This design was run with a modified .lib file in place of the original IHP SG13G2 PDK's. Gate delays, capacitances and power were changed (see the excerpt below), so these are not the results of the original IHP SG13G2. The PDK's .lef, .gds and wire RC files are unchanged.

===== src/rtl/pe_depacketizer.sv =====
// Network-side front end of the PE: filters addressed packets and feeds the
// surviving payload and route select to the split through a small FIFO.
module pe_depacketizer #(
    parameter int FILTER_WIDTH = 8,
    parameter int ADDR_WIDTH   = 4,
    parameter int PE_ADDR      = 0,
    parameter int DEPTH        = 2,
    localparam int PKT_WIDTH   = ADDR_WIDTH + 2 + 3 * FILTER_WIDTH
) (
    input  logic                      clk,
    input  logic                      rst_n,
    input  logic                      in_valid,
    output logic                      in_ready,
    input  logic [PKT_WIDTH-1:0]      in_packet,
    output logic                      l_valid,
    input  logic                      l_ready,
    output logic [3*FILTER_WIDTH-1:0] l_data,
    output logic                      s_valid,
    input  logic                      s_ready,
    output logic [1:0]                s_sel,
    output logic [7:0]                drop_count
);

    localparam int PAYW    = 3 * FILTER_WIDTH;
    localparam int ENTRY_W = PAYW + 2;
    localparam int PTR_W   = $clog2(DEPTH);
    localparam int CNT_W   = PTR_W + 1;

    logic [ENTRY_W-1:0] mem_q [DEPTH];
    logic [PTR_W-1:0]   wr_ptr_q, wr_ptr_d;
    logic [PTR_W-1:0]   rd_ptr_q, rd_ptr_d, rd_inc_s;
    logic [CNT_W-1:0]   count_q, count_d;
    logic               l_done_q, l_done_d;
    logic               s_done_q, s_done_d;
    logic [7:0]         drop_q, drop_d;
    logic [ENTRY_W-1:0] head_q, head_d;
    logic               l_valid_q, s_valid_q, in_ready_q;

    logic [ADDR_WIDTH-1:0] pkt_addr_s;
    logic [1:0]            pkt_type_s;
    logic [ENTRY_W-1:0]    pkt_entry_s;
    logic                  accept_s, keep_s, drop_s;
    logic                  l_fire_s, s_fire_s, pop_s;

    assign pkt_addr_s  = in_packet[PKT_WIDTH-1 -: ADDR_WIDTH];
    assign pkt_type_s  = in_packet[PAYW+1:PAYW];
    assign pkt_entry_s = in_packet[ENTRY_W-1:0];
    assign rd_inc_s    = rd_ptr_q + {{(PTR_W-1){1'b0}}, 1'b1};

    // Handshake decode, classification and next-state computation.
    always_comb begin
        accept_s = in_valid && in_ready_q;
        keep_s   = accept_s && (pkt_addr_s == ADDR_WIDTH'(PE_ADDR)) && (pkt_type_s != 2'b11);
        drop_s   = accept_s && !keep_s;
        l_fire_s = l_valid_q && l_ready;
        s_fire_s = s_valid_q && s_ready;
        // A pop needs both halves of the head delivered, this cycle or earlier.
        pop_s    = (count_q != {CNT_W{1'b0}}) && (l_done_q || l_fire_s) && (s_done_q || s_fire_s);

        wr_ptr_d = keep_s ? wr_ptr_q + {{(PTR_W-1){1'b0}}, 1'b1} : wr_ptr_q;
        rd_ptr_d = pop_s ? rd_inc_s : rd_ptr_q;

        if (keep_s && !pop_s) begin
            count_d = count_q + {{PTR_W{1'b0}}, 1'b1};
        end else if (pop_s && !keep_s) begin
            count_d = count_q - {{PTR_W{1'b0}}, 1'b1};
        end else begin
            count_d = count_q;
        end

        if (pop_s) begin
            l_done_d = 1'b0;
            s_done_d = 1'b0;
        end else begin
            l_done_d = l_done_q || l_fire_s;
            s_done_d = s_done_q || s_fire_s;
        end

        if (drop_s && (drop_q != 8'hFF)) begin
            drop_d = drop_q + 8'd1;
        end else begin
            drop_d = drop_q;
        end

        // Head register follows the entry that will sit at the read pointer.
        if (pop_s) begin
            if (count_q > CNT_W'(1)) begin
                head_d = mem_q[rd_inc_s];
            end else if (keep_s) begin
                head_d = pkt_entry_s;
            end else begin
                head_d = head_q;
            end
        end else if (keep_s && (count_q == {CNT_W{1'b0}})) begin
            head_d = pkt_entry_s;
        end else begin
            head_d = head_q;
        end
    end

    // Control, counter and registered output state.
    always_ff @(posedge clk or negedge rst_n) begin
        if (!rst_n) begin
            wr_ptr_q   <= {PTR_W{1'b0}};
            rd_ptr_q   <= {PTR_W{1'b0}};
            count_q    <= {CNT_W{1'b0}};
            l_done_q   <= 1'b0;
            s_done_q   <= 1'b0;
            drop_q     <= 8'd0;
            head_q     <= {ENTRY_W{1'b0}};
            l_valid_q  <= 1'b0;
            s_valid_q  <= 1'b0;
            in_ready_q <= 1'b1;
        end else begin
            wr_ptr_q   <= wr_ptr_d;
            rd_ptr_q   <= rd_ptr_d;
            count_q    <= count_d;
            l_done_q   <= l_done_d;
            s_done_q   <= s_done_d;
            drop_q     <= drop_d;
            head_q     <= head_d;
            l_valid_q  <= (count_d != {CNT_W{1'b0}}) && !l_done_d;
            s_valid_q  <= (count_d != {CNT_W{1'b0}}) && !s_done_d;
            in_ready_q <= (count_d != CNT_W'(DEPTH));
        end
    end

    // FIFO storage.
    always_ff @(posedge clk or negedge rst_n) begin
        if (!rst_n) begin
            for (int i = 0; i < DEPTH; i++) begin
                mem_q[i] <= {ENTRY_W{1'b0}};
            end
        end else if (keep_s) begin
            mem_q[wr_ptr_q] <= pkt_entry_s;
        end else begin
            mem_q[wr_ptr_q] <= mem_q[wr_ptr_q];
        end
    end

    assign in_ready   = in_ready_q;
    assign l_valid    = l_valid_q;
    assign s_valid    = s_valid_q;
    assign l_data     = head_q[PAYW-1:0];
    assign s_sel      = head_q[ENTRY_W-1:PAYW];
    assign drop_count = drop_q;

endmodule


===== config.mk =====
export PLATFORM = ihp-sg13g2
export DESIGN_NAME = pe_depacketizer
export DESIGN_NICKNAME = d
export VERILOG_FILES = /design/src/rtl/pe_depacketizer.sv
export SDC_FILE = /design/constraint.sdc
export NUM_CORES = 1
export LEC_CHECK = 0
export ABC_AREA = 1
export ABC_CLOCK_PERIOD_IN_PS = 1600
export BUFFER_PORTS_ARGS = -buffer_cell sg13g2_buf_2
export CORE_MARGIN = 22
export CORE_UTILIZATION = 50
export CTS_CLUSTER_SIZE = 6
export DETAILED_ROUTE_END_ITERATION = 8
export LIB_FILES = /design/modified/sg13g2_stdcell_typ_1p20V_25C.lib
export MAX_ROUTING_LAYER = Metal4
export PLACE_DENSITY = 0.73
export SETUP_SLACK_MARGIN = 0.05
export SLEW_MARGIN = 40
export SYNTH_ARGS = -nofsm -noshare
export SYNTH_HDL_FRONTEND = slang
export SYNTH_SLANG_ARGS = --single-unit

===== constraint.sdc =====
create_clock -name clk -period 1.6 [get_ports clk]
set_input_delay 0.32 -clock clk [delete_from_list [all_inputs] [get_ports clk]]
set_output_delay 0.32 -clock clk [all_outputs]
set_load 0.01 [all_outputs]

===== ihp-sg13g2_excerpts/config.mk =====
# From ihp-sg13g2/config.mk (excerpt)
# A value set with ?= is a default, which the design's own settings replace.
export DONT_USE_CELLS += \
sg13g2_lgcp_1 \
sg13g2_sighold \
sg13g2_slgcp_1 \
sg13g2_dfrbp_2
export MIN_ROUTING_LAYER    ?= Metal2
export MAX_ROUTING_LAYER    ?= Metal5

===== ihp-sg13g2_excerpts/tech.lef =====
# From ihp-sg13g2/lef/sg13g2_tech.lef (excerpt)
LAYER Metal2
  TYPE ROUTING ;
  DIRECTION VERTICAL ;
  PITCH 0.48 ;
  WIDTH 0.20 ;
END Metal2
LAYER Metal3
  TYPE ROUTING ;
  DIRECTION HORIZONTAL ;
  PITCH 0.42 ;
  WIDTH 0.20 ;
END Metal3
LAYER Metal4
  TYPE ROUTING ;
  DIRECTION VERTICAL ;
  PITCH 0.48 ;
  WIDTH 0.20 ;
END Metal4
LAYER Metal5
  TYPE ROUTING ;
  DIRECTION HORIZONTAL ;
  PITCH 0.42 ;
  WIDTH 0.20 ;
END Metal5
# From ihp-sg13g2/lef/sg13g2_stdcell.lef (excerpt)
SITE CoreSite
  CLASS CORE ;
  SIZE 0.48 BY 3.78 ;
END CoreSite

===== ihp-sg13g2_excerpts/setRC.tcl =====
# From ihp-sg13g2/setRC.tcl (excerpt)
# kohm/um and pF/um, for estimates until the routed wires are extracted.
set_layer_rc -layer Metal2 -resistance 2.53519E-03 -capacitance 1.69121E-04
set_layer_rc -layer Metal3 -resistance 1.54329E-03 -capacitance 1.82832E-04
set_layer_rc -layer Metal4 -resistance 6.31424E-04 -capacitance 1.66454E-04
set_layer_rc -layer Metal5 -resistance 6.84051E-04 -capacitance 8.57431E-05
set_wire_rc -signal -resistance 2.07259E-03 -capacitance 1.73072E-04
set_wire_rc -clock -resistance 2.48603E-03 -capacitance 1.44812E-04

===== ihp-sg13g2_excerpts/modified/cells.lib =====
/* modified .lib (not the original values) */
/* Excerpt of the modified library that the flow read. Cells: for some kinds of gate, the type with
   the most total area after synthesis (run 1). Some cells of the worst setup path after layout (run
   1) are included. Some of that path's arcs have their delay table, with only the index points near
   the path's slews and loads. The other tables are samples, cut to their first index points. Other
   cells, attributes and tables are omitted. */
/* /design/modified/sg13g2_stdcell_typ_1p20V_25C.lib (modified) */
library (sg13g2_stdcell_typ_1p20V_25C) {
  delay_model : table_lookup;
  capacitive_load_unit (1,pf);
  leakage_power_unit : "1pW";
  time_unit : "1ns";
  voltage_unit : "1V";
  nom_voltage : 1.2;
  power_lut_template (POWER_7x7ds1) {
    variable_1 : input_transition_time;
    variable_2 : total_output_net_capacitance;
  }
  lu_table_template (TIMING_DELAY_7x7ds1) {
    variable_1 : input_net_transition;
    variable_2 : total_output_net_capacitance;
  }
  power_lut_template (passive_POWER_7x1ds1) {
    variable_1 : input_transition_time;
  }
  cell (sg13g2_a21oi_1) {
    area : 9.072;
    pin (Y) {
      direction : "output";
      function : "!((A1*A2)+B1)";
      timing () {
        related_pin : "A2";
        timing_sense : negative_unate;
        timing_type : combinational;
        cell_fall (TIMING_DELAY_7x7ds1) {
          index_1 ("0.0186, 0.0966");
          index_2 ("0.001, 0.0234");
          values ( \
            "0.0533462, 0.168656", \
            "0.0884807, 0.214211" \
          );
        }
      }
    }
    pin (A1) {
      direction : "input";
      capacitance : 0.00259197;
      rise_capacitance : 0.00256789;
      fall_capacitance : 0.00261605;
    }
    pin (A2) {
      direction : "input";
      capacitance : 0.00262256;
      rise_capacitance : 0.00266241;
      fall_capacitance : 0.00258272;
    }
    pin (B1) {
      direction : "input";
      capacitance : 0.00247533;
      rise_capacitance : 0.00253597;
      fall_capacitance : 0.0024147;
    }
  }
  cell (sg13g2_a22oi_1) {
    area : 10.8486;
    cell_leakage_power : 205.52;
    pin (Y) {
      direction : "output";
      function : "!((A1*A2)+(B1*B2))";
    }
    pin (A1) {
      direction : "input";
      capacitance : 0.0026691;
      rise_capacitance : 0.00264929;
      fall_capacitance : 0.00268892;
    }
    pin (A2) {
      direction : "input";
      capacitance : 0.00266229;
      rise_capacitance : 0.00270647;
      fall_capacitance : 0.00261812;
    }
    pin (B1) {
      direction : "input";
      capacitance : 0.00261257;
      rise_capacitance : 0.00273054;
      fall_capacitance : 0.0024946;
    }
    pin (B2) {
      direction : "input";
      capacitance : 0.00259324;
      rise_capacitance : 0.00264776;
      fall_capacitance : 0.00253872;
    }
  }
  cell (sg13g2_buf_1) {
    area : 7.2576;
    cell_leakage_power : 222.84;
    pin (X) {
      direction : "output";
      function : "A";
      timing () {
        related_pin : "A";
        timing_sense : positive_unate;
        timing_type : combinational;
        cell_rise (TIMING_DELAY_7x7ds1) {
          index_1 ("0.0966, 0.174, 0.3294");
          index_2 ("0.001, 0.0234");
          values ( \
            "0.0804851, 0.144751", \
            "0.100674, 0.165656", \
            "0.128921, 0.196623" \
          );
        }
      }
    }
    pin (A) {
      direction : "input";
      capacitance : 0.00183335;
      rise_capacitance : 0.00185711;
      fall_capacitance : 0.00180958;
    }
  }
  cell (sg13g2_dfrbpq_1) {
    area : 48.9888;
    cell_leakage_power : 980.191;
    pin (Q) {
      direction : "output";
      function : "IQ";
      timing () {
        related_pin : "CLK";
        timing_sense : non_unate;
        timing_type : rising_edge;
        cell_fall (TIMING_DELAY_7x7ds1) {
          index_1 ("0.0186, 0.0966");
          index_2 ("0.001, 0.0234");
          values ( \
            "0.145028, 0.196571", \
            "0.18038, 0.232042" \
          );
        }
      }
    }
    pin (CLK) {
      direction : "input";
      capacitance : 0.00196647;
      rise_capacitance : 0.00210824;
      fall_capacitance : 0.00180108;
      internal_power () {
        rise_power (passive_POWER_7x1ds1) {
          index_1 ("0.0186, 0.0966, 0.174");
          values ( \
            "0.0146922, 0.0141785, 0.0142136" \
          );
        }
      }
    }
    pin (D) {
      direction : "input";
      capacitance : 0.00100793;
      rise_capacitance : 0.00100077;
      fall_capacitance : 0.0010151;
    }
    pin (RESET_B) {
      direction : "input";
      capacitance : 0.00361153;
      rise_capacitance : 0.00361858;
      fall_capacitance : 0.00360565;
    }
    ff (IQ,IQN) {
      clear : "RESET_B'";
      clocked_on : "CLK";
      next_state : "D";
    }
  }
  cell (sg13g2_inv_1) {
    area : 5.4432;
    cell_leakage_power : 122.856;
    pin (Y) {
      direction : "output";
      function : "!(A)";
      timing () {
        related_pin : "A";
        timing_sense : negative_unate;
        timing_type : combinational;
        cell_fall (TIMING_DELAY_7x7ds1) {
          index_1 ("0.0186, 0.0966, 0.174");
          index_2 ("0.001, 0.0234, 0.039");
          values ( \
            "0.0192873, 0.0699838, 0.10341", \
            "0.0384937, 0.114314, 0.150818", \
            "0.0488946, 0.147338, 0.190287" \
          );
        }
      }
    }
    pin (A) {
      direction : "input";
      capacitance : 0.00217926;
      rise_capacitance : 0.00221859;
      fall_capacitance : 0.00213994;
    }
  }
  cell (sg13g2_nand2_1) {
    area : 7.2576;
    cell_leakage_power : 84.4954;
    pin (Y) {
      direction : "output";
      function : "!(A*B)";
      timing () {
        related_pin : "A";
        timing_sense : negative_unate;
        timing_type : combinational;
        cell_fall (TIMING_DELAY_7x7ds1) {
          index_1 ("0.0186, 0.0966");
          index_2 ("0.001, 0.0234");
          values ( \
            "0.0425105, 0.17504", \
            "0.074633, 0.233495" \
          );
        }
      }
      internal_power () {
        related_pin : "B";
        rise_power (POWER_7x7ds1) {
          index_1 ("0.0186, 0.0966");
          index_2 ("0.001, 0.0234, 0.039");
          values ( \
            "0.00287722, 0.00309485, 0.00305844", \
            "0.00265221, 0.00289405, 0.00290172" \
          );
        }
      }
    }
    pin (A) {
      direction : "input";
      capacitance : 0.00271277;
      rise_capacitance : 0.00275198;
      fall_capacitance : 0.00267357;
    }
    pin (B) {
      direction : "input";
      capacitance : 0.00279943;
      rise_capacitance : 0.00291027;
      fall_capacitance : 0.00268859;
    }
  }
  cell (sg13g2_nor2_1) {
    area : 7.2576;
    cell_leakage_power : 184.919;
    pin (Y) {
      direction : "output";
      function : "!(A+B)";
    }
    pin (A) {
      direction : "input";
      capacitance : 0.00240214;
      rise_capacitance : 0.00237962;
      fall_capacitance : 0.00242465;
    }
    pin (B) {
      direction : "input";
      capacitance : 0.00230606;
      rise_capacitance : 0.00236429;
      fall_capacitance : 0.00224782;
    }
  }
  cell (sg13g2_nor2_2) {
    area : 10.8864;
    pin (Y) {
      direction : "output";
      function : "!(A+B)";
      timing () {
        related_pin : "A";
        timing_sense : negative_unate;
        timing_type : combinational;
        cell_rise (TIMING_DELAY_7x7ds1) {
          index_1 ("0.0186, 0.0966, 0.174");
          index_2 ("0.001, 0.0234");
          values ( \
            "0.0642132, 0.173111", \
            "0.102247, 0.223144", \
            "0.121582, 0.26199" \
          );
        }
      }
    }
    pin (A) {
      direction : "input";
      capacitance : 0.00458462;
      rise_capacitance : 0.0045485;
      fall_capacitance : 0.00462074;
    }
    pin (B) {
      direction : "input";
      capacitance : 0.00442741;
      rise_capacitance : 0.00454338;
      fall_capacitance : 0.00431143;
    }
  }
  cell (sg13g2_o21ai_1) {
    area : 9.072;
    cell_leakage_power : 207.69;
    pin (Y) {
      direction : "output";
      function : "!((A1+A2)*B1)";
      timing () {
        related_pin : "A2";
        timing_sense : negative_unate;
        timing_type : combinational;
        cell_rise (TIMING_DELAY_7x7ds1) {
          index_1 ("0.0186, 0.0966");
          index_2 ("0.001, 0.0234, 0.039");
          values ( \
            "0.0619928, 0.229346, 0.34316", \
            "0.0931712, 0.267112, 0.381299" \
          );
        }
      }
      internal_power () {
        related_pin : "B1";
        rise_power (POWER_7x7ds1) {
          index_1 ("0.0186, 0.0966");
          index_2 ("0.001, 0.0234");
          values ( \
            "0.00165709, 0.00215961", \
            "0.00150703, 0.00192866" \
          );
        }
      }
    }
    pin (A1) {
      direction : "input";
      capacitance : 0.00256238;
      rise_capacitance : 0.00263278;
      fall_capacitance : 0.00249198;
    }
    pin (A2) {
      direction : "input";
      capacitance : 0.00253886;
      rise_capacitance : 0.00268093;
      fall_capacitance : 0.00239678;
    }
    pin (B1) {
      direction : "input";
      capacitance : 0.00243932;
      rise_capacitance : 0.00250771;
      fall_capacitance : 0.00237093;
    }
  }
  cell (sg13g2_or2_1) {
    area : 9.072;
    cell_leakage_power : 141.321;
    pin (X) {
      direction : "output";
      function : "(A+B)";
      timing () {
        related_pin : "A";
        timing_sense : positive_unate;
        timing_type : combinational;
        cell_rise (TIMING_DELAY_7x7ds1) {
          index_1 ("0.0186, 0.0966, 0.174");
          index_2 ("0.001, 0.0234");
          values ( \
            "0.0631307, 0.137022", \
            "0.104754, 0.179231", \
            "0.131597, 0.207048" \
          );
        }
      }
    }
    pin (A) {
      direction : "input";
      capacitance : 0.00190094;
      rise_capacitance : 0.00189366;
      fall_capacitance : 0.00190821;
    }
    pin (B) {
      direction : "input";
      capacitance : 0.00176878;
      rise_capacitance : 0.0018087;
      fall_capacitance : 0.00172886;
    }
  }
  cell (sg13g2_xnor2_1) {
    area : 14.5152;
    cell_leakage_power : 426.54;
    pin (Y) {
      direction : "output";
      function : "!(A^B)";
      timing () {
        related_pin : "A";
        timing_sense : non_unate;
        timing_type : combinational;
        cell_rise (TIMING_DELAY_7x7ds1) {
          index_1 ("0.0186, 0.0966, 0.174");
          index_2 ("0.001, 0.0234, 0.039");
          values ( \
            "0.0897536, 0.307585, 0.455973", \
            "0.135197, 0.360662, 0.50965", \
            "0.163428, 0.406506, 0.556781" \
          );
        }
      }
    }
    pin (A) {
      direction : "input";
      capacitance : 0.00399147;
      rise_capacitance : 0.00401504;
      fall_capacitance : 0.00396791;
    }
    pin (B) {
      direction : "input";
      capacitance : 0.0036127;
      rise_capacitance : 0.00362782;
      fall_capacitance : 0.00359758;
    }
  }
}

The following results are with the modified .lib, not the original.
# Word-level counts from Yosys, hierarchy flattened
# Index checks and enable logic that the tools add are counted.
# Widths: inputs -> output; s select.
dict set report op_classes {
  n_bitwise 2
  order_cmp 4
  n_mux 19
  reduce_logical 27
  add_sub_neg 5
  eq_ne 4
}
# operator n
set ops {}
lappend ops {{$mux 26} 11}
lappend ops {{$bwmux 52} 2}
lappend ops {{$mux 52} 1}
lappend ops {{$demux 26 s1} 1}
lappend ops {{$logic_and 1x1->1} 15}
lappend ops {{$add 8x1->8 const B} 1}
lappend ops {{$ne 8x8->1 const B} 1}
lappend ops {{$reduce_bool 2->1} 3}
lappend ops {{$ge 2x2->1 const B} 2}
lappend ops {{$logic_not 1->1} 4}
lappend ops {{$logic_not 4->1} 1}
lappend ops {{$mux 2} 2}
lappend ops {{$ne 2x2->1 const B} 2}
lappend ops {{$not 1->2} 2}
lappend ops {{$ne 3x2->1 const B} 1}
lappend ops {{$add 1x1->1 const B} 2}
lappend ops {{$add 2x1->2 const B} 1}
lappend ops {{$gt 2x1->1 const B} 1}
lappend ops {{$logic_not 2->1} 1}
lappend ops {{$logic_or 1x1->1} 2}
lappend ops {{$lt 2x1->1 const B} 1}
lappend ops {{$mux 1} 2}
lappend ops {{$reduce_and 2->1} 1}
lappend ops {{$sub 2x1->2 const B} 1}
dict set report word_totals {
  ff_bits 95
  output_inout_bits 37
}

# Depth between registers and ports, before layout
# Gate-level depths: netlist (run 1).
dict set report logic_depth {
  ltp_word 9
  ltp_mapped 11
}

# Least setup slack after synthesis (run 1)
# OpenSTA, ideal clock, no wires.
dict set report synth_timing {
  kind {input to register}
  startpoint {in l_ready}
  endpoint {reg l_valid_q, in the netlist l_valid}
  path_stages 9
  setup_slack_ps 234
  path_buffers 0
  arrival_ps 1255
  cell_sequence {inv_2 o21ai_1 nand3_1 o21ai_1 inv_1 o21ai_1 nand2_2 o21ai_1 inv_1}
}
dict set report synth_via {
  elab_chain_len 9
  word_cells_on_any_way 13
}
# element line_no
set synth_lines {}
lappend synth_lines {{from (decl)} 16} ;# input logic l_ready,
lappend synth_lines {{$logic_and 1x1->1 (*)} 55} ;# l_fire_s = l_valid_q && l_ready;
lappend synth_lines {{$logic_or 1x1->1 (*)} 58} ;# pop_s = (count_q != {CNT_W{1'b0}}) && (l_done_q || l_fire_s) && (s_done_q || s_fire_s);
lappend synth_lines {{$logic_and 1x1->1 (*) (2 in series)} 58}
lappend synth_lines {{$logic_and 1x1->1 / $logic_not 1->1 (equally long branches)} {65, 63}}
lappend synth_lines {{$mux 2 / $logic_and 1x1->1 (equally long branches)} {65, 63}}
lappend synth_lines {{$mux 2 (*)} 63} ;# if (keep_s && !pop_s) begin
lappend synth_lines {{net count_d[1]} 32} ;# logic [CNT_W-1:0] count_q, count_d;
lappend synth_lines {{$reduce_bool 2->1 (*)} 122} ;# l_valid_q <= (count_d != {CNT_W{1'b0}}) && !l_done_d;
lappend synth_lines {{$logic_and 1x1->1 (*)} 122}
lappend synth_lines {{to (signal assigned)} 122}
lappend synth_lines {{to (decl)} 37} ;# logic l_valid_q, s_valid_q, in_ready_q;
# Mark *: on every way through the listed nets, which the timed path passes. The rest lies on a longest branch.
# A chain may end at the register's enable or synchronous reset.

# Worst setup path in the final report (run 1)
dict set report layout_timing {
  startpoint {reg in_ready_q, in the netlist in_ready}
  endpoint {reg l_valid_q, in the netlist l_valid}
}
dict set report layout_via {
  elab_chain_len 9
  word_cells_on_any_way 10
}
# element line_no
set layout_lines {}
lappend layout_lines {{from (decl)} 37}
lappend layout_lines {{from (signal assigned)} 124} ;# in_ready_q <= (count_d != CNT_W'(DEPTH));
lappend layout_lines {{$logic_and 1x1->1 (*)} 52} ;# accept_s = in_valid && in_ready_q;
lappend layout_lines {{$logic_and 1x1->1 (*) (2 in series)} 53} ;# keep_s = accept_s && (pkt_addr_s == ADDR_WIDTH'(PE_ADDR)) && (pkt_type_s != 2'b11);
lappend layout_lines {{$logic_not 1->1} 65} ;# end else if (pop_s && !keep_s) begin
lappend layout_lines {{$logic_and 1x1->1} 65}
lappend layout_lines {{$mux 2} 65}
lappend layout_lines {{$mux 2 (*)} 63}
lappend layout_lines {{net count_d[1]} 32}
lappend layout_lines {{$reduce_bool 2->1 (*)} 122}
lappend layout_lines {{$logic_and 1x1->1 (*)} 122}
# Marks and branches as above.

# The excerpt's cells in the synthesized netlist (run 1)
# lib_cell n total_area_um2
set synth_cell_usage {}
lappend synth_cell_usage {dfrbpq_1 95 4653.9}
lappend synth_cell_usage {nand2_1 127 921.7}
lappend synth_cell_usage {o21ai_1 75 680.4}
lappend synth_cell_usage {inv_1 75 408.2}
lappend synth_cell_usage {a22oi_1 26 282.1}
lappend synth_cell_usage {a21oi_1 31 281.2}
lappend synth_cell_usage {buf_1 27 196.0}
lappend synth_cell_usage {nor2_1 5 36.3}
lappend synth_cell_usage {xnor2_1 2 29.0}
lappend synth_cell_usage {nor2_2 2 21.8}
lappend synth_cell_usage {or2_1 2 18.1}
lappend synth_cell_usage {{types not in the excerpt (10)} 46 439.1}
lappend synth_cell_usage {total 513 7967.9}

# Slew, load and delay along the final worst setup path (run 1)
# With extracted wires. A load is pins plus wire; the timer also models wire resistance, so a delay can differ from the table's value at that load.
dict set report layout_path_start {
  kind {register to register}
  launch_clock_arrival_ns 0.2932
}
# lib_cell arc edge_in_out input_wire_delay_ns input_slew_ns fanout load_cap_pF cell_delay_ns
set layout_arcs {}
lappend layout_arcs {dfrbpq_1 CLK->Q rise->fall 0.0000 0.0310 2 0.0096 0.1703}
lappend layout_arcs {nor2_2 A->Y fall->rise 0.0001 0.0357 2 0.0090 0.1123}
lappend layout_arcs {nand2_1 A->Y rise->fall 0.0001 0.0880 1 0.0065 0.1094}
lappend layout_arcs {nor2_2 B->Y fall->rise 0.0001 0.0822 5 0.0202 0.1885}
lappend layout_arcs {buf_1 A->X rise->rise 0.0002 0.1722 5 0.0208 0.1575}
lappend layout_arcs {a21oi_1 A2->Y rise->fall 0.0002 0.0907 1 0.0031 0.0974}
lappend layout_arcs {o21ai_1 A1->Y fall->rise 0.0000 0.0555 2 0.0126 0.1724}
lappend layout_arcs {nand2_2 A->Y rise->fall 0.0001 0.1643 3 0.0099 0.1222}
lappend layout_arcs {o21ai_1 A2->Y fall->rise 0.0001 0.0891 1 0.0032 0.1074}
lappend layout_arcs {inv_1 A->Y rise->fall 0.0000 0.0819 1 0.0014 0.0363}
dict set report layout_capture {
  arrival_ns 1.5676
  required_ns 1.7890
  setup_slack_ns 0.2214
}

The following results are with the modified .lib, not the original.
==> impl_metrics.csv, run 1 <==
group,metric,value,unit
outcome,outcome,"complete, but fails checks",
outcome,violations,"max-fanout violations",
floorplan,die_h,170,um
pwr,peakVddDrop,14400,uV
timing,drv_fanout,1,
routing,wl_metal2,8.56,mm
critical_path,crit_chain,"nor2_2, nand2_1, nor2_2, buf_1, a21oi_1, o21ai_1, nand2_2, o21ai_1, inv_1",
synth,synth.top_cell.area_share,58.4,%
pwr,power.leakage,552,nW
critical_path,rr_startpoint,"in_ready",
timing,clock_skew,1.89,ps
place,io_buffers,71,
critical_path,critPathSlowestCell,"nor2_2",
floorplan,rows,33,
synth,syn_avg_cell_area,15.5,um^2
timing,finalSetupViolCount,0,
global_routing,gr-total-overflow,0,
global_routing,groute.usage.overall,9.69,%
timing,slew_headroom,90.3,%
clocking,clk_path_buf_depth,2,
synth,yosys_register_bits,95,
clocking,path_clk_slew,30,ps
cells_and_area,drive_above_1_share,16.3,%
routing,ant_nets,0,
worst_hold_path,hp-start,"in_packet[19]",
global_routing,grt_pass1_vias,3818,
place,placed_area,8950,um^2
critical_path,r2r-end,"l_valid",
timing,hold_slack,212,ps
floorplan,num_tap_cells,0,
timing,worst-slew-pin-transition,243,ps
critical_path,critPathMaxStageDelay,190,ps
clocking,cts_tree,"built",
pwr,finalPower,9.04,mW
synth,synth_warnings,1,
synth,syn_inst,513,
synth,synth_top_area_cell,"dfrbpq_1",
timing,post-route-period-util,86.2,%
place,routabilityCongestion,0.607,
critical_path,crit_buf_inv,2,
synth,synth_cell_type_count,21,
place,pre_cts_slack,-22.0,ps
timing,drv_slew,0,
synth,synth_seq_area_share,58.4,%
clocking,h-tree-depth,4,
pwr,p_per_area,965,nW/um^2
critical_path,crit_arrival,1570,ps
place,dp.final_hpwl,11.6,mm
cells_and_area,fin_nets,685,
routing,drc_errors,0,
timing,setup_slack,221,ps
clocking,cts_sinks,95,
cells_and_area,syn_to_final_growth,17.6,%
global_routing,antenna_found_initial,0,
critical_path,crit_type,"flip-flop to flip-flop",
global_routing,grt_max_degree,17,
critical_path,cp_max_fo,5,
critical_path,crit_family,"simple AND/OR/NAND/NOR gates",
flow_run,drv_cap,0,
worst_hold_path,holdPathEnd,"mem_q[19]",
routing,wirelength,14.6,mm
routing,drt_iter0_markers,168,
routing,wl_metal3,5.83,mm
floorplan,pin_count,72,
clocking,cts_buffers,17,
critical_path,end_kind,"flip-flop",
floorplan,initial_utilization,50.8,%
timing,fin_crit,1380,ps
global_routing,grt_pass1_wl,23.4,mm
worst_hold_path,hp-class,"primary input to flip-flop",
floorplan,fp.dieW,170,um
floorplan,fp.dieArea,29000,um^2
critical_path,cp.required,1790,ps
timing,rsz0062_at_grt,"no",
routing,dr.pass1.iters,4,
critical_path,r2r_cells,9,
cells_and_area,stdcell_area,9370,um^2
critical_path,reg2reg_setup_slack,220,ps
timing,report.final.hold_viol_count,0,
routing,wl_metal4,218,um
synth,syn_nets,548,
clocking,cts_root_buf,"buf_4",
routing,post_drt_wl_per_cell,22.5,um
cells_and_area,diodes,0,
synth,synth_area,7970,um^2
floorplan,core-area,15700,um^2
worst_hold_path,hold_depth,3,
routing,dr_total_vias,3715,
clocking,clk_latency,290,ps
synth,synth.area.top_cells,"dfrbpq_1 (58%), nand2_1 (12%), o21ai_1 (8.5%)",
timing,fmax,0.725,GHz
critical_path,startpoint_type,"flip-flop",
routing,vias_per_cell,5.72,
worst max-delay path by stage:
| stage | endpoint | slack (ps) | depth (start not counted) | from |
|---|---|---|---|---|
| floorplan | l_valid | 230 | 9 | l_ready |
| global placement | head_q[12] | 30 | 9 | in_packet[25] |
| detailed placement | head_q[11] | -20 | 9 | s_ready |
| CTS | head_q[11] | 170 | 8 | s_valid |
| global route | drop_count[2] | 60 | 7 | drop_count[0] |
| finish | l_valid | 220 | 9 | in_ready |
worst register-to-register path, stage by stage, from the launching register on:
cell and delay (ps):
dfrbpq_1 170, nor2_2 110, nand2_1 110, nor2_2 190, buf_1 160, a21oi_1 100
o21ai_1 170, nand2_2 120, o21ai_1 110, inv_1 40
logic make-up after synthesis:
logic type             Yosys count  share of synthesized area (%)
AO/OA/AOI/OAI                  133                           15.8
XOR/XNOR                         3                          0.547
buffers and inverters          105                           7.88
flip-flops                      95                           58.4
AND/OR/NAND/NOR                177                           17.4
flip-flops by register name, summed over array words and instances, names as in the netlist:
register,cells
count_q,2
drop_count,8
head_q,26
in_ready,1
l_done_q,1
l_valid,1
mem_q,52
rd_ptr_q,1
s_done_q,1
s_valid,1
wr_ptr_q,1
cell usage in the layout (no fill, tap or decap), drive strengths merged:
master	n
or2	2
xnor2	2
nand2b	26
nand4	3
a21oi	31
nand3	6
nor2	7
a21o	1
buf	164
dfrbpq	95
o21ai	75
nand2	131
xor2	1
nor2b	2
inv	77
a22oi	26
metal layers:
| layer | share of wire (%) | global-route usage [%] |
|---|---|---|
| Metal5 | 0 | - |
| Metal4 | 1.5 | 0.0946 |
| Metal3 | 40 | 9.99 |
| Metal2 | 59 | 18.9 |
synth_stat cells:
library cell / n
nand2_1: 127
dfrbpq_1: 95
inv_1: 75
o21ai_1: 75
a21oi_1: 31
buf_1: 27
a22oi_1: 26
nand2b_1: 26
nand3_1: 6
nor2_1: 5
nand2_2: 4
nand4_1: 3
inv_2: 2
nor2_2: 2
or2_1: 2
xnor2_1: 2
a21o_1: 1
buf_2: 1
nor2b_1: 1
nor2b_2: 1
xor2_1: 1
stage by stage:
| stage | instances | utilization (%) | TNS (ps) |
|---|---|---|---|
| final | 649 | 59.7 | 0 |
| after global routing | 649 | 59.7 | 0 |
| after CTS | 647 | 59.6 | 0 |
| after detailed placement | 629 | 57.0 | -87.8 |
| after global placement | 629 | 57.0 | 0 |
| after floorplan | 513 | - | 0 |
area by class of cell:
type	instances	area (um^2)
Multi-Input combinational cell	313	2690
Timing Repair Buffer	146	1200
Fill cell	827	6320
Inverter	77	423
Sequential cell	95	4650
Clock buffer	18	401
timing repair:
item / CTS / global route
hold buffers: 0 / 0
setup endpoints to repair: 0 / 17
hold endpoints to repair: 0 / 0
setup buffers: 0 / 2
gates resized for setup: 0 / 1
power breakdown:
group | internal (mW) | switching (mW)
clock | 1.04 | 0.460
sequential | 5.60 | 0.252
combinational | 0.908 | 0.784
(Power assumes the default switching activity.)
==> inputs of run 2 (changes only) <==
REMOVE_ABC_BUFFERS = 1   (was not set)
SKIP_LAST_GASP = 1   (was not set)
The following results are with the modified .lib, not the original.
==> run 2 against run 1 <==
The flow still finishes with violations (max-fanout violations). Critical endpoint is now s_valid. Sequential power is essentially flat. Register-to-register slack about the same. Final area down 0.19%. Via count decreased by 1.6%. Highest routed layer unchanged. Global-route usage shrank 0.086 points. Non-clock buffer count down 2. Worst setup slack worse by 2.9 ps. Worst hold slack worse by 4.3 ps. First-iteration DRC count fell by 44%. Combinational power barely moved. Die area unchanged. Clock power barely moved.
==> impl_metrics.csv, run 2 (synthesis gave the netlist of run 1 again) <==
group,metric,value,unit
outcome,outcome,"complete, but fails checks",
outcome,violations,"max-fanout violations",
place,pre_cts_slack,22.8,ps
floorplan,die_h,170,um
cells_and_area,diodes,0,
critical_path,end_kind,"flip-flop",
clocking,cts_buffers,17,
timing,slew_headroom,89.4,%
timing,rsz0062_at_grt,"no",
global_routing,grt_pass1_vias,3741,
critical_path,endpoint,"s_valid",
routing,dr_total_vias,3656,
cells_and_area,largest_register,"mem_q",
cells_and_area,fillCellCount,874,
place,dp.final_hpwl,11.3,mm
timing,fmax,0.724,GHz
floorplan,core-area,15700,um^2
timing,fin_crit,1380,ps
critical_path,reg2reg_setup_slack,220,ps
cells_and_area,largest_reg_flops,52,
critical_path,critPathMaxStageDelay,190,ps
critical_path,crit_arrival,1570,ps
worst_hold_path,hp-class,"primary input to flip-flop",
critical_path,critPathSlowestCell,"nand3_1",
critical_path,crit_path_start,"count_q[0]",
place,routabilityCongestion,0.609,
timing,post-route-period-util,86.3,%
critical_path,crit_buf_inv,3,
routing,drt_iter0_markers,94,
clocking,cts_sinks,95,
clocking,clk_latency,300,ps
critical_path,r2r-end,"s_valid",
critical_path,r2r_cells,9,
cells_and_area,stdcell_count,647,
critical_path,worst-path-stages,9,
pwr,seq_power_share,64.6,%
pwr,peakVddDrop,14200,uV
critical_path,crit_chain,"inv_1, nand2_1, nand3_1, buf_1, a21oi_1, o21ai_1, nand2_2, o21ai_1, inv_1",
cells_and_area,layout_commonest_cell,"nand2_1",
global_routing,grt_max_degree,17,
pwr,p_sw,1.48,mW
clocking,cts_root_buf,"buf_4",
critical_path,cp.required,1790,ps
routing,ant_nets,0,
floorplan,fp.dieArea,29000,um^2
cells_and_area,finish.utilization,59.6,%
floorplan,initial_utilization,50.8,%
global_routing,groute.usage.overall,9.60,%
routing,dr.pass1.iters,6,
floorplan,rows,33,
floorplan,fp.dieW,170,um
routing,drc_errors,0,
pwr,finalPower,9.02,mW
clocking,cts_tree,"built",
pwr,p_per_area,965,nW/um^2
timing,drv_slew,0,
floorplan,num_tap_cells,0,
global_routing,grt_pass1_wl,23.0,mm
pwr,p_int,7.54,mW
pwr,swShare,16.4,%
critical_path,cp_max_fo,5,
timing,tns,0,ps
cells_and_area,layout_common_cells,"nand2_1 (127), dfrbpq_1 (95), buf_2 (79)",
clocking,h-tree-depth,4,
timing,finalSetupViolCount,0,
critical_path,startpoint_type,"flip-flop",
critical_path,crit_family,"simple AND/OR/NAND/NOR gates",
timing,report.final.hold_viol_count,0,
critical_path,rr_startpoint,"count_q[0]",
cells_and_area,drive_above_1_share,16.2,%
place,dpl.cell_count,628,
pwr,combPwrFrac,18.6,%
clocking,clk_path_buf_depth,2,
timing,clock_skew,3.63,ps
routing,wirelength,14.3,mm
clocking,path_clk_slew,30,ps
routing,vias_per_cell,5.65,
cells_and_area,fin_nets,683,
global_routing,antenna_found_initial,0,
timing,worst-slew-pin-transition,267,ps
floorplan,pin_count,72,
timing,setup_slack,219,ps
global_routing,gr-total-overflow,0,
critical_path,crit_type,"flip-flop to flip-flop",
clocking,hold_buffers,0,
place,io_buffers,71,
routing,post_drt_wl_per_cell,22.1,um
pwr,clockPowerShare,16.7,%
timing,drv_fanout,1,
cells_and_area,syn_to_final_growth,17.3,%
pwr,power.leakage,540,nW
flow_run,drv_cap,0,
[run 2: area by class of cell]
| type | instances | area [um^2] | share of cell area [%] |
|---|---|---|---|
| clock buffer | 18 | 401 | 4.29 |
| inverter | 77 | 423 | 4.52 |
| multi-input combinational | 313 | 2690 | 28.7 |
| sequential | 95 | 4650 | 49.8 |
| timing repair buffer | 144 | 1190 | 12.7 |
[run 2: timing repair]
item	in CTS	in global routing
setup buffers	0	1
gates resized for setup	0	0
setup endpoints to repair	0	2
[run 2: power by group through the flow]
stage / Sequential (mW) / Clock [mW] / Combinational (mW)
after floorplan: 5.92 / 0 / 0.845
after global placement: 5.86 / 0 / 1.66
after detailed placement: 5.87 / 0 / 1.71
after CTS: 5.84 / 1.54 / 1.71
after global routing: 5.89 / 1.63 / 1.89
final: 5.83 / 1.51 / 1.68
[run 2: tightest hold or removal path: cells and delay by family]
| kind | cells | cell delay [ps] |
|---|---|---|
| AO/OA/AOI/OAI | 1 | 60 |
| buffers and inverters | 2 | 100 |
[run 2: how the worst min path moves through the flow]
stage,slack (ps),start,cells after the start,endpoint
6_report,210,in_packet[14],3,mem_q[14]
5_1_grt,180,in_packet[14],3,mem_q[14]
4_1_cts,190,in_packet[21],3,mem_q[21]
3_5_place_dp,280,head_q[13],2,head_q[13]
3_3_place_gp,270,head_q[14],2,head_q[14]
2_1_floorplan,270,mem_q[10],2,mem_q[10]
[run 2: metrics by stage]
step / hold WS (ps) / instance area, um^2
after CTS: 193 / 9340
after floorplan: 266 / 7760
final: 208 / 9350
after detailed placement: 278 / 8940
after global placement: 273 / 8940
after global routing: 179 / 9350
[run 2: metal layers]
metal	up-vias	wire (um)	track usage [%]
Metal2	1626	8010	18.2
Metal3	44	6100	10.4
Metal5	-	0	-
Metal1	1986	-	-
Metal4	0	202	0
==> inputs of run 3 (changes only) <==
CORE_ASPECT_RATIO = 0.7   (was not set)
The following results are with the modified .lib, not the original.
==> run 3 against run 2 <==
The flow still finishes with violations (max-fanout violations). Non-clock buffer count unchanged. Critical path depth up 1. Worst hold slack better by 43 ps. Clock skew up 0.83 ps. Die area up 0.61%. Register-to-register slack about the same. Core utilization up 3.5 points. First-iteration DRC count up 78%. Critical path type unchanged. Largest cell class unchanged.
==> impl_metrics.csv, run 3 (synthesis gave the netlist of run 1 again) <==
group,metric,value,unit
critical_path,rr_startpoint,"count_q[0]",
floorplan,initial_utilization,51.8,%
clocking,post_cts_resized,0,
global_routing,grt_pass1_vias,3898,
worst_hold_path,hp-start,"in_packet[11]",
cells_and_area,seq_area,4650,um^2
cells_and_area,diodes,0,
critical_path,crit_arrival,1530,ps
timing,report.final.hold_viol_count,0,
pwr,seq_power_share,57.5,%
timing,slew_headroom,91.7,%
timing,worst-slew-pin-transition,208,ps
clocking,cts_buffers,17,
routing,dr.pass1.iters,4,
floorplan,core-area,15400,um^2
clocking,cts_sinks,95,
critical_path,cp_max_fo,5,
clocking,h-tree-depth,4,
pwr,combPwrFrac,16.7,%
clocking,clk_latency,260,ps
cells_and_area,largest_reg_flops,52,
pwr,p_per_area,1050,nW/um^2
critical_path,startpoint_type,"flip-flop",
timing,fin_crit,1380,ps
place,placed_area,8930,um^2
cells_and_area,largest_register,"mem_q",
pwr,finalPower,10.2,mW
pwr,p_int,8.56,mW
outcome,violations,"max-fanout violations",
critical_path,crit_path_start,"count_q[0]",
timing,fmax,0.726,GHz
pwr,clockPowerShare,25.8,%
routing,post_drt_wl_per_cell,23.7,um
global_routing,antenna_found_initial,0,
flow_run,drv_cap,0,
timing,drv_slew,0,
floorplan,fp.dieArea,29200,um^2
cells_and_area,drive_above_1_share,16.2,%
clocking,cts_root_buf,"buf_8",
place,dpl.cell_count,626,
critical_path,reg2reg_setup_slack,220,ps
worst_hold_path,hp-class,"primary input to flip-flop",
cells_and_area,syn_to_final_growth,21.8,%
clocking,cts_setup_buffers,0,
timing,rsz0062_at_grt,"no",
routing,wirelength,15.3,mm
floorplan,pin_count,72,
outcome,outcome,"complete, but fails checks",
cells_and_area,stdcell_count,647,
cells_and_area,fillCellCount,801,
clocking,cts_tree,"built",
critical_path,crit_type,"flip-flop to flip-flop",
clocking,clk_path_buf_depth,2,
worst_hold_path,holdPathEnd,"mem_q[37]",
timing,hold_slack,251,ps
global_routing,grt_max_degree,17,
cells_and_area,layout_commonest_cell,"nand2_1",
cells_and_area,layout_common_cells,"nand2_1 (127), dfrbpq_1 (95), buf_2 (79)",
floorplan,fp.dieW,195,um
critical_path,r2r_cells,10,
cells_and_area,fin_nets,683,
floorplan,die_h,150,um
floorplan,rows,27,
pwr,peakVddDrop,11200,uV
worst_hold_path,hold_depth,3,
floorplan,num_tap_cells,0,
timing,setup_slack,223,ps
cells_and_area,multi_input_area,2690,um^2
global_routing,gr-total-overflow,0,
routing,dr_total_vias,3697,
clocking,hold_buffers,0,
pwr,swShare,15.8,%
place,pre_cts_slack,11.7,ps
routing,drt_iter0_markers,167,
critical_path,r2r-end,"s_valid",
timing,drv_fanout,1,
clocking,path_clk_slew,30,ps
routing,ant_nets,0,
timing,clock_skew,4.46,ps
cells_and_area,stdcell_area,9710,um^2
global_routing,groute.usage.overall,10.1,%
routing,vias_per_cell,5.71,
place,io_buffers,71,
pwr,p_sw,1.61,mW
timing,finalSetupViolCount,0,
critical_path,cp.required,1750,ps
routing,drc_errors,0,
critical_path,end_kind,"flip-flop",
place,dp.final_hpwl,11.8,mm
pwr,power.leakage,529,nW
place,routabilityCongestion,0.669,
timing,post-route-period-util,86.0,%
global_routing,grt_pass1_wl,24.1,mm
==> run 3: power groups by stage <==
stage	sequential (mW)	combinational [mW]	clock [mW]
after CTS	5.86	1.71	2.66
after detailed placement	5.88	1.69	0
final	5.85	1.70	2.62
after global placement	5.87	1.65	0
after global routing	5.90	1.90	2.75
after floorplan	5.92	0.845	0
==> run 3: routing by layer <==
metal | vias to the layer above | wire length (um) | track usage (%)
Metal5 | - | 0 | -
Metal4 | 0 | 194 | 0
Metal3 | 49 | 7480 | 12.5
Metal2 | 1668 | 7650 | 17.0
Metal1 | 1980 | - | -
==> run 3: worst max-delay path, cell delays in order, from the launching register on <==
cell,delay [ps]
dfrbpq_1,170
inv_1,80
nand2_1,130
nand3_1,90
buf_2,100
buf_1,100
a21oi_1,130
o21ai_1,190
nand2_2,130
o21ai_1,120
inv_1,40
==> run 3: final cells by class <==
class | instances | share of cell area [%]
Sequential cell | 95 | 47.9
Multi-Input combinational cell | 313 | 27.7
Timing Repair Buffer | 144 | 12.2
Clock buffer | 18 | 7.81
Inverter | 77 | 4.35
==> run 3: through the flow <==
stage               util [%]  setup TNS, ps
floorplan                  -         -32080
global placement        58.0              0
detailed placement      58.0              0
CTS                     63.0              0
global route            63.1              0
finish                  63.1              0
==> run 3: how the worst max path moves through the flow <==
stage	depth (start not counted)	to
global placement	11	drop_count[2]
finish	10	s_valid
floorplan	7	head_q[10]
detailed placement	11	s_valid
global route	11	drop_count[2]
CTS	9	s_valid
